--- src/rtl/keypad_scanner.sv ---
// 4x4 matrix keypad scanner: column drive, row synchronizer, debounce and hex encode.
// One strobe per accepted press; the key must be released before the next press counts.
//
// state        | meaning
// -------------+------------------------------------------------------------
// SCAN         | drive one column per dwell period, sample rows on last cycle
// DEBOUNCE     | captured row must stay active DEBOUNCE_CYCLES in a row
// PRESS        | one-cycle strobe, button loaded with {row, col}
// WAIT_RELEASE | captured row must stay inactive DEBOUNCE_CYCLES in a row
module keypad_scanner #(
  parameter int SCAN_TICKS      = 4,
  parameter int DEBOUNCE_CYCLES = 8
) (
  input  logic       clk,
  input  logic       reset,
  input  logic [3:0] row_n,
  output logic [3:0] col_n,
  output logic       button_pressed,
  output logic [3:0] button,
  output logic       key_held
);

  localparam int CNT_MAX = (SCAN_TICKS > DEBOUNCE_CYCLES) ? SCAN_TICKS : DEBOUNCE_CYCLES;
  localparam int CW      = $clog2(CNT_MAX + 1);
  localparam logic [CW-1:0] SCAN_LAST = CW'(SCAN_TICKS - 1);
  localparam logic [CW-1:0] DEB_LAST  = CW'(DEBOUNCE_CYCLES - 1);
  localparam logic [CW-1:0] CNT_SAT   = CW'(CNT_MAX);

  typedef enum logic [1:0] {
    SCAN         = 2'd0,
    DEBOUNCE     = 2'd1,
    PRESS        = 2'd2,
    WAIT_RELEASE = 2'd3
  } state_t;

  state_t        state, state_nxt;
  logic [3:0]    sync1, rows_s;
  logic [1:0]    col, col_nxt;
  logic [1:0]    cap_row, cap_row_nxt;
  logic [1:0]    low_row;
  logic [CW-1:0] cnt, cnt_nxt, cnt_inc;
  logic [3:0]    button_nxt;
  logic          any_row, row_hit;

  always_ff @(posedge clk) begin
    if (reset) begin
      sync1  <= 4'h0;
      rows_s <= 4'h0;
    end else begin
      sync1  <= ~row_n;
      rows_s <= sync1;
    end
  end

  // Lowest row index wins when several keys share the driven column.
  always_comb begin
    low_row = 2'd3;
    if (rows_s[0])      low_row = 2'd0;
    else if (rows_s[1]) low_row = 2'd1;
    else if (rows_s[2]) low_row = 2'd2;
  end

  assign any_row = |rows_s;
  assign row_hit = rows_s[cap_row];
  assign cnt_inc = (cnt < CNT_SAT) ? cnt + CW'(1) : cnt;

  always_ff @(posedge clk) begin
    if (reset) begin
      state   <= SCAN;
      col     <= 2'd0;
      cap_row <= 2'd0;
      cnt     <= '0;
      button  <= 4'h0;
    end else begin
      state   <= state_nxt;
      col     <= col_nxt;
      cap_row <= cap_row_nxt;
      cnt     <= cnt_nxt;
      button  <= button_nxt;
    end
  end

  always_comb begin
    state_nxt   = state;
    col_nxt     = col;
    cap_row_nxt = cap_row;
    cnt_nxt     = cnt;
    button_nxt  = button;
    case (state)
      SCAN: begin
        if (cnt >= SCAN_LAST) begin
          if (any_row) begin
            cap_row_nxt = low_row;
            cnt_nxt     = CW'(1);
            state_nxt   = DEBOUNCE;
          end else begin
            col_nxt = col + 2'd1;
            cnt_nxt = '0;
          end
        end else begin
          cnt_nxt = cnt_inc;
        end
      end
      DEBOUNCE: begin
        if (!row_hit) begin
          state_nxt = SCAN;
          col_nxt   = col + 2'd1;
          cnt_nxt   = '0;
        end else if (cnt >= DEB_LAST) begin
          // Load the code now so it is valid in the strobe cycle.
          state_nxt  = PRESS;
          cnt_nxt    = cnt_inc;
          button_nxt = {cap_row, col};
        end else begin
          cnt_nxt = cnt_inc;
        end
      end
      PRESS: begin
        state_nxt = WAIT_RELEASE;
        cnt_nxt   = '0;
      end
      WAIT_RELEASE: begin
        if (row_hit) begin
          cnt_nxt = '0;
        end else if (cnt >= DEB_LAST) begin
          state_nxt = SCAN;
          col_nxt   = col + 2'd1;
          cnt_nxt   = '0;
        end else begin
          cnt_nxt = cnt_inc;
        end
      end
      default: state_nxt = SCAN;
    endcase
  end

  assign col_n          = ~(4'b0001 << col);
  assign button_pressed = (state == PRESS);
  assign key_held       = (state == PRESS) || (state == WAIT_RELEASE);

endmodule

--- config.mk ---
export PLATFORM = ihp-sg13g2
export DESIGN_NAME = keypad_scanner
export DESIGN_NICKNAME = d
export VERILOG_FILES = /design/src/rtl/keypad_scanner.sv
export SDC_FILE = /design/constraint.sdc
export NUM_CORES = 1
export LEC_CHECK = 0
export ABC_AREA = 1
export BUFFER_PORTS_ARGS = -buffer_cell sg13g2_buf_2
export CORE_MARGIN = 18
export CORE_UTILIZATION = 52
export CTS_BUF_LIST = sg13g2_buf_4 sg13g2_buf_8
export DETAILED_ROUTE_END_ITERATION = 8
export PLACE_DENSITY = 0.84
export SYNTH_ARGS = -nofsm -noshare
export SYNTH_HDL_FRONTEND = slang
export SYNTH_SLANG_ARGS = --single-unit
--- constraint.sdc ---
create_clock -name clk -period 1.11 [get_ports clk]
set_clock_uncertainty 0.1 [all_clocks]
set_input_delay 0.1665 -clock clk [delete_from_list [all_inputs] [get_ports clk]]
set_output_delay 0.1665 -clock clk [all_outputs]
set_load 0.05 [all_outputs]
==> results of run 1 <==
-- metrics by stage --
step	cells	TNS (ns)	instance area [µm²]	utilization (%)
6_report	203	-0.1438	2620	70.51
3_5_place_dp	183	-0.2877	2353	63.33
3_3_place_gp	183	0	2353	63.33
2_1_floorplan	160	0	2157	-
4_1_cts	201	-0.04196	2573	69.24
5_1_grt	203	-0.9511	2620	70.51
-- worst register-to-register path, delay by kind of cell (launching register included) --
family / cells / stage delay [ns]
flip-flops: 1 / 0.22
AND/OR/NAND/NOR: 8 / 0.57
buffers and inverters: 2 / 0.14
-- what timing repair did --
action,CTS,global route
resized for setup,7,6
pin swaps,2,3
hold buffers,4,0
setup endpoints to repair,9,11
setup buffers,6,3
endpoints found under the hold margin,4,0
-- cell type report --
cell class,count,area [µm²]
fillers,195,1096
multi-input cells,93,814.7
tie cells,22,159.7
inverters,21,121.6
repair buffers,37,350.2
clock inverters,3,16.33
flip-flops and latches,22,1085
clock buffers,5,72.58
-- cells by family after synthesis --
kind of cell | count (synthesis) | share of synthesized area, %
other cells | 1 | 0.3630
simple gates | 72 | 29.40
compound gates | 21 | 9.528
flops | 22 | 53.90
buf+inv | 23 | 6.806
-- power groups by stage --
stage / registers (W) / clock network, W / logic, W
floorplan: 0.00125 / 0 / 0.000369
global placement: 0.00124 / 0 / 0.000500
detailed placement: 0.00124 / 0 / 0.000514
CTS: 0.00123 / 0.000368 / 0.000533
global route: 0.00123 / 0.000400 / 0.000607
finish: 0.00123 / 0.000346 / 0.000555
-- cell usage after synthesis --
library cell,n
nand3_1,10
nor2b_1,9
inv_1,19
dfrbpq_1,22
inv_4,1
nand2_2,2
o21ai_1,9
nor2b_2,3
nand2_1,31
buf_1,2
tiehi,1
nor2_1,13
a21oi_1,12
nand2b_1,4
inv_2,1
-- placed cells by master (no fill, tap or decap), drive strengths merged --
cell,n
tiehi,22
a21oi,12
nand2b,4
nand2,33
o21ai,9
dfrbpq,22
buf,38
dlygate4sd3,4
inv,24
nand3,10
nor2,13
nor2b,12
-- flip-flops by register name (all words and copies together), names as in the netlist --
name and flops:
button 4, cnt 4, rows_s 4, sync1 4, cap_row 2, col 2, state 2
-- how the worst min path moves through the flow --
stage	start	endpoint	slack, ns	cells past startpoint
after global placement	sync1[0]	rows_s[0]	0.15	1
after global routing	reset	cnt[3]	0.01	2
after CTS	reset	cnt[3]	0.02	2
after floorplan	row_n[1]	sync1[1]	0.12	1
after detailed placement	sync1[1]	rows_s[1]	0.15	1
final	reset	cnt[3]	0.03	2
-- layer usage --
metal	GRT usage, %	wire [µm]	up-vias
Metal5	0	0	-
Metal4	0.2104	158	0
Metal3	7.853	1284	28
Metal2	15.20	1992	406
Metal1	-	-	556
==> results.yml, run 1 <==
global_route:
  grt_max_degree: 9
  grt_pass1_vias: 1014
  grt_usage_pct: 5.557
  grt_pass1_wl_um: 5673
  grt-ovfl-total: 0
  grt_antenna_before_repair: 0
floorplan:
  initial_core_util_pct: 53.81
  die_area_um2: 9606
  die_y_um: 98.01
  die-width_um: 98.01
  taps: 0
  core-area_um2: 3716
  pin_count: 16
  row_count: 16
status:
  failed_checks: "negative setup slack"
  status: "complete, but fails checks"
cts:
  ctsLongestPathBuffers: 2
  cts_sinks: 22
  cts_buffers: 5
  clk_pin_slew_ns: 0.04
  htreeDepth: 2
  clock-root-buffer: "buf_4"
  cts_tree: "built"
  clkLatencyLatePin_ns: 0.19
timing:
  drv_fanout: 0
  hold_viol: 0
  hold_ws_ns: 0.02803
  fin_crit_ns: 1.145
  worst_pin_slew_ns: 0.1626
  timing.fmax_mhz: 873.1
  setup_viol: 6
  slew_violations: 0
  period_share_pct: 103.2
  slew_headroom_pct: 93.51
  layout_setup_ws_ns: -0.03539
  rsz0062_at_grt: "true"
pwr:
  clkPwrFrac_pct: 16.3
  pwr-share-comb_pct: 26.1
  ir_worst_vdd_v: 0.01471
  total_power_w: 0.002128
  powerDensity_nw_per_um2: 812.4
  p_sw_share_pct: 25.73
  intPower_w: 0.001581
  seqPwrFrac_pct: 57.6
  p_leak_nw: 79.19
  p_switching_w: 0.0005477
job:
  cap_violations: 0
cells_and_area:
  num_antenna_cells: 0
  num-nets-final: 208
  syn2layout_area_growth_pct: 31.03
  drive_gt1_share_pct: 20.69
routing:
  antenna_left: 0
  wl_um: 3435
  drt_iter0_drc: 77
  drc: 0
  post_drt_wl_per_cell_um: 16.92
  firstDrtPassIters: 4
  vias_per_cell: 4.877
  vias: 990
critical_path:
  cp_max_fo: 4
  slowest_delay_ns: 0.22
  crit_cells: 10
  path_cells: "inv_4, nand2_2, nand3_1, nand3_1, buf_1, nor2b_2, nor2b_2, nand2_2, nand2_1, nor2b_2"
  reg2reg_depth: 10
  worstSetupPathType: "flop to flop"
  cp_slowest_cell: "dfrbpq_2"
  cp-start-kind: "flop"
  reg2reg_to: "state[0]"
  cp_data_required_time_ns: 1.08
  arrival_ns: 1.12
  cp_top_family: "simple AND/OR/NAND/NOR gates"
  crit_top_cell: "nor2b_2"
  cp-startpoint: "cap_row[0]"
  reg2reg_slack_ns: -0.04
  crit_path_end: "state[0]"
  worstReg2RegStart: "cap_row[0]"
  crit_buf_inv: 2
  worst_setup_path_end_kind: "flop"
logic_synthesis:
  synth_top_cell_area_share_pct: 53.90
  syn_inst: 139
  avgSynthCellArea_um2: 14.38
  synth_area_leaders: "dfrbpq_1, nand2_1, a21oi_1"
  syn_area_um2: 1999
  yosysUniqueCellTypes: 15
  ys_ff_latch: 22
  synth_area_leader_cell: "dfrbpq_1"
  yosys_warnings: 1
  synth_seq_area_share_pct: 53.90
placed_design:
  port-buffer-count: 15
  hpwlAfterDp_um: 2451
  pre_cts_ws_ns: -0.05588
  routabilityCongestion: 0.4735
min_path:
  hp-class: "primary input to flop"
Power figures use the tool's default switching activity.
==> run 2, diff against run 1 <==
--- a/config.mk
+++ b/config.mk
@@ -17 +17,2 @@
 export SYNTH_SLANG_ARGS = --single-unit
+export TNS_END_PERCENT = 5
==> constraint.sdc (replaced) <==
create_clock -name clk -period 1.11 [get_ports clk]
set_clock_uncertainty 0.1 [all_clocks]
set_input_delay 0 -clock clk [delete_from_list [all_inputs] [get_ports clk]]
set_output_delay 0 -clock clk [all_outputs]
set_load 0.05 [all_outputs]
==> run 2 against run 1 <==
Worst hold slack gained 0.14 ns. Sequential power about the same. Count of clock-buffer cells in the layout did not move. The flow still finishes with violations (negative setup slack). Non-clock buffer count decreased by 1. Via count increased by 0.10%. Largest cell class unchanged.
==> results.yml, run 2 (synthesis gave the netlist of run 1 again) <==
global_route:
  grt-ovfl-total: 0
  grt_max_degree: 9
  grt_antenna_before_repair: 0
  grt_usage_pct: 5.534
  grt_pass1_vias: 993
  grt_pass1_wl_um: 5616
critical_path:
  path_cells: "inv_4, nand2_1, nand3_1, nand3_1, inv_2, nand2_2, buf_2, o21ai_1, a21oi_1"
  crit_buf_inv: 3
  cp_data_required_time_ns: 1.08
  arrival_ns: 1.12
  reg2reg_slack_ns: -0.05
  cp_slowest_cell: "dfrbpq_2"
  worstSetupPathType: "flop to flop"
  worstReg2RegStart: "cap_row[0]"
  crit_top_cell: "nand3_1"
  worst_setup_path_end_kind: "flop"
  cp_max_fo: 4
  reg2reg_to: "button[3]"
  cp-start-kind: "flop"
  reg2reg_depth: 9
  cp_top_family: "simple AND/OR/NAND/NOR gates"
  cp-startpoint: "cap_row[0]"
  slowest_delay_ns: 0.21
min_path:
  hold_end: "rows_s[1]"
  hp-class: "flop to flop"
  hp-start: "sync1[1]"
  min_path_cells: 1
timing:
  setup_viol: 9
  drv_fanout: 0
  timing.fmax_mhz: 863.3
  layout_setup_ws_ns: -0.04828
  period_share_pct: 104.3
  hold_viol: 0
  fin_crit_ns: 1.158
  hold_ws_ns: 0.1647
  rsz0062_at_grt: "true"
  worst_pin_slew_ns: 0.1880
  slew_headroom_pct: 92.50
  slew_violations: 0
routing:
  drc: 0
  post_drt_wl_per_cell_um: 16.57
  drt_iter0_drc: 127
  vias: 991
  vias_per_cell: 4.906
  wl_um: 3348
  antenna_left: 0
  firstDrtPassIters: 4
placed_design:
  routabilityCongestion: 0.4719
  hpwlAfterDp_um: 2579
  place_area_um2: 2351
  port-buffer-count: 15
floorplan:
  pin_count: 16
  core-area_um2: 3716
  row_count: 16
  initial_core_util_pct: 53.81
  die-width_um: 98.01
  die_y_um: 98.01
  die_area_um2: 9606
  taps: 0
cts:
  cts_sinks: 22
  clk_pin_slew_ns: 0.04
  ctsLongestPathBuffers: 2
  htreeDepth: 2
  cts_buffers: 5
  clkLatencyLatePin_ns: 0.19
  clock-root-buffer: "buf_4"
  cts_tree: "built"
pwr:
  seqPwrFrac_pct: 57.7
  p_switching_w: 0.0005532
  pwr-share-comb_pct: 26.2
  intPower_w: 0.001581
  clkPwrFrac_pct: 16.1
  p_leak_nw: 81.25
  ir_worst_vdd_v: 0.008963
  powerDensity_nw_per_um2: 820.1
  p_sw_share_pct: 25.92
  total_power_w: 0.002134
cells_and_area:
  drive_gt1_share_pct: 20.30
  num-nets-final: 207
  syn2layout_area_growth_pct: 30.13
  final_cell_area_um2: 2602
  final_common_cell: "nand2_1"
  fill_cells: 186
  num_antenna_cells: 0
  final_cell_mix: "nand2_1, tiehi, inv_1, dfrbpq_1, buf_2"
job:
  cap_violations: 0
status:
  failed_checks: "negative setup slack"
  status: "complete, but fails checks"
-- run 2: metal layers --
layer	share of wire (%)	track usage [%]	up-vias	wire (µm)
Metal4	2.7	0.1578	0	92
Metal2	60	15.10	422	2010
Metal1	-	-	553	-
Metal3	37	7.892	16	1244
Metal5	0	0	-	0
-- run 2: worst reg2reg max path, stage by stage (launching register included) --
cell      delay, ns
dfrbpq_2       0.21
inv_4          0.04
nand2_1        0.06
nand3_1        0.06
nand3_1        0.19
inv_2          0.07
nand2_2        0.07
buf_2          0.09
o21ai_1        0.10
a21oi_1        0.06
-- run 2: how the worst max path moves through the flow --
stage	cells after the start	endpoint
after global placement	9	cnt[0]
after floorplan	8	col[0]
after detailed placement	9	state[0]
after global routing	9	col[1]
after CTS	9	cnt[0]
final	9	button[3]
-- run 2: timing repair --
action                     4_1_cts  5_1_grt
gates resized for setup          1       10
pin swaps                        1        3
setup buffers                    4        2
setup endpoints to repair        8       11
hold buffers                     5        0
hold endpoints to repair         7        0
-- run 2: stage by stage --
step                 TNS, ns  instances  utilization, %  setup WS, ns
floorplan                  0        160               -       0.03411
global placement           0        183           63.28       0.02019
detailed placement   -0.1310        183           63.28      -0.02608
CTS                 -0.03373        200           68.75      -0.01371
global route          -1.137        202           70.02       -0.1326
finish               -0.2223        202           70.02      -0.04828
-- run 2: layout make-up --
type                       count  area [µm²]  share of cell area, %
sequential                    22        1083                  41.63
multi-input combinational     93       809.2                  31.10
timing repair buffer          36       337.5                  12.97
tie                           22       159.7                  6.137
inverter                      21       123.4                  4.742
clock buffer                   5       72.58                  2.789
clock inverter                 3       16.33                 0.6276
-- run 2: power groups by stage --
stage               Combinational [W]  Clock (W)  Sequential, W
finish                       0.000559   0.000345        0.00123
global route                 0.000617   0.000390        0.00124
CTS                          0.000527   0.000362        0.00123
detailed placement           0.000515          0        0.00124
global placement             0.000498          0        0.00124
floorplan                    0.000369          0        0.00125
==> run 3, diff against run 2 <==
Settings changed: ABC_CLOCK_PERIOD_IN_PS set to 1200, CORE_AREA set to 18 18 81 84, CORE_MARGIN 18 to unset, CORE_UTILIZATION 52 to unset, DIE_AREA set to 0 0 99 102, PLACE_DENSITY 0.84 to 0.8.
Clock period 1.11 ns to 1.2 ns, I/O delays scaled along.
==> run 3 against run 2 <==
The run now ends clean. Via count is 7.2% higher. Wire length rose by 18%. Sequential cell count stayed put. Sequential power decreased by 7%. Clock power is 7.5% lower. Final cell count grew 1.5%. Fmax down 3.2%. Largest power group unchanged. Critical endpoint is now col[1]. Highest routed layer unchanged. Worst hold slack got worse by 0.0036 ns. Non-clock buffer count grew 4.
==> results.yml, run 3 (synthesis gave the netlist of run 1 again) <==
timing:
  drv_fanout: 0
  period_share_pct: 99.74
  timing.fmax_mhz: 835.5
  finalSetupTns_ns: 0
  worst_pin_slew_ns: 0.2061
  hold_viol: 0
  slew_violations: 0
  hold_ws_ns: 0.1611
  slew_headroom_pct: 91.78
  setup_viol: 0
  rsz0062_at_grt: "true"
  fin_crit_ns: 1.197
cells_and_area:
  final_cell_area_um2: 2651
  fill_cells: 207
  multiInputGateArea_um2: 831.0
  seqCellArea_um2: 1085
  final_common_cell: "nand2_1"
  num_antenna_cells: 0
  drive_gt1_share_pct: 23.41
  final_core_util_pct: 66.11
  final_cell_mix: "nand2_1, tiehi, inv_1, dfrbpq_1, buf_2"
  num-nets-final: 211
  syn2layout_area_growth_pct: 32.58
placed_design:
  place_area_um2: 2313
  port-buffer-count: 15
  routabilityCongestion: 0.4716
  hpwlAfterDp_um: 2622
cts:
  clock-root-buffer: "buf_4"
  ctsLongestPathBuffers: 2
  clkLatencyLatePin_ns: 0.19
  cts_sinks: 22
  cts_buffers: 5
  cts_tree: "built"
  clk_pin_slew_ns: 0.04
  htreeDepth: 2
pwr:
  p_leak_nw: 98.65
  ir_worst_vdd_v: 0.007366
  total_power_w: 0.002046
  powerDensity_nw_per_um2: 771.7
floorplan:
  row_count: 17
  pin_count: 16
  initial_core_util_pct: 49.86
  core-area_um2: 4010
  taps: 0
  die_y_um: 102
  die_area_um2: 10100
  die-width_um: 99
global_route:
  grt_max_degree: 9
  grt_pass1_wl_um: 5990
  grt_usage_pct: 5.538
  grt_pass1_vias: 987
  grt-ovfl-total: 0
  grt_antenna_before_repair: 0
job:
  cap_violations: 0
routing:
  vias_per_cell: 5.180
  drc: 0
  firstDrtPassIters: 4
  wl_um: 3940
  post_drt_wl_per_cell_um: 19.22
  antenna_left: 0
  drt_iter0_drc: 141
  vias: 1062
critical_path:
  cp-start-kind: "flop"
  worst_setup_path_end_kind: "flop"
  worstReg2RegStart: "cnt[0]"
  worstSetupPathType: "flop to flop"
  cp_data_required_time_ns: 1.18
  arrival_ns: 1.18
  cp_max_fo: 6
  cp-startpoint: "cnt[0]"
min_path:
  hp-start: "sync1[0]"
  hp-class: "flop to flop"
status:
  status: "complete, no violations"
==> run 3: cell count changes in the layout (fill, tap and decap cells not counted), sizes merged <==
cell	previous run	this run
buf	36	40
inv	24	23
==> run 3: cell type report <==
cell class	count	share of cell area [%]
clock inverters	2	0.4107
flip-flops and latches	22	40.93
repair buffers	40	13.89
clock buffers	5	2.738
inverters	21	4.654
tie cells	22	6.023
multi-input cells	93	31.35
==> run 3: final timing paths <==
| path | endpoint | slack, ns | cells past startpoint |
|---|---|---|---|
| max | col[1] | 0.003 | 8 |
| min | rows_s[0] | 0.16 | 1 |
| max reg2reg | col[1] | 0.003 | 8 |
| min reg2reg | rows_s[0] | 0.16 | 1 |
==> run 3: stage by stage <==
| step | setup slack [ns] | instances |
|---|---|---|
| 3_5_place_dp | -0.04587 | 178 |
| 4_1_cts | 0.01072 | 193 |
| 3_3_place_gp | 0.06020 | 178 |
| 6_report | 0.003127 | 205 |
| 5_1_grt | -0.09810 | 205 |
| 2_1_floorplan | 0.03062 | 160 |
==> run 3: routing by layer <==
| layer | wire, µm | global-route usage, % | up-vias |
|---|---|---|---|
| Metal1 | - | - | 557 |
| Metal2 | 2230 | 15.19 | 448 |
| Metal3 | 1369 | 7.729 | 57 |
| Metal4 | 341 | 0 | 0 |
| Metal5 | 0 | 0 | - |
==> run 3: power by group <==
group	total (W)	internal, W	switching (W)
Combinational	0.000582	0.000227	0.000356
Clock	0.000319	0.000158	0.000160
Sequential	0.00114	0.00110	0.0000466
Total	0.00205	0.00148	0.000562
==> run 3: timing repair <==
action / CTS / global route
endpoints found under the setup margin: 7 / 10
endpoints found under the hold margin: 7 / 0
hold buffers: 5 / 0
pin swaps: 0 / 2
gates cloned: 0 / 0
resized for setup: 0 / 20
setup buffers: 3 / 12
==> run 3: critical path: stages, from the launching register on <==
cell,delay (ns)
dfrbpq_2,0.21
nand2_2,0.07
o21ai_1,0.19
a21oi_2,0.11
nor2b_2,0.14
buf_1,0.12
nand3_1,0.08
nand2_1,0.05
nor2b_1,0.03
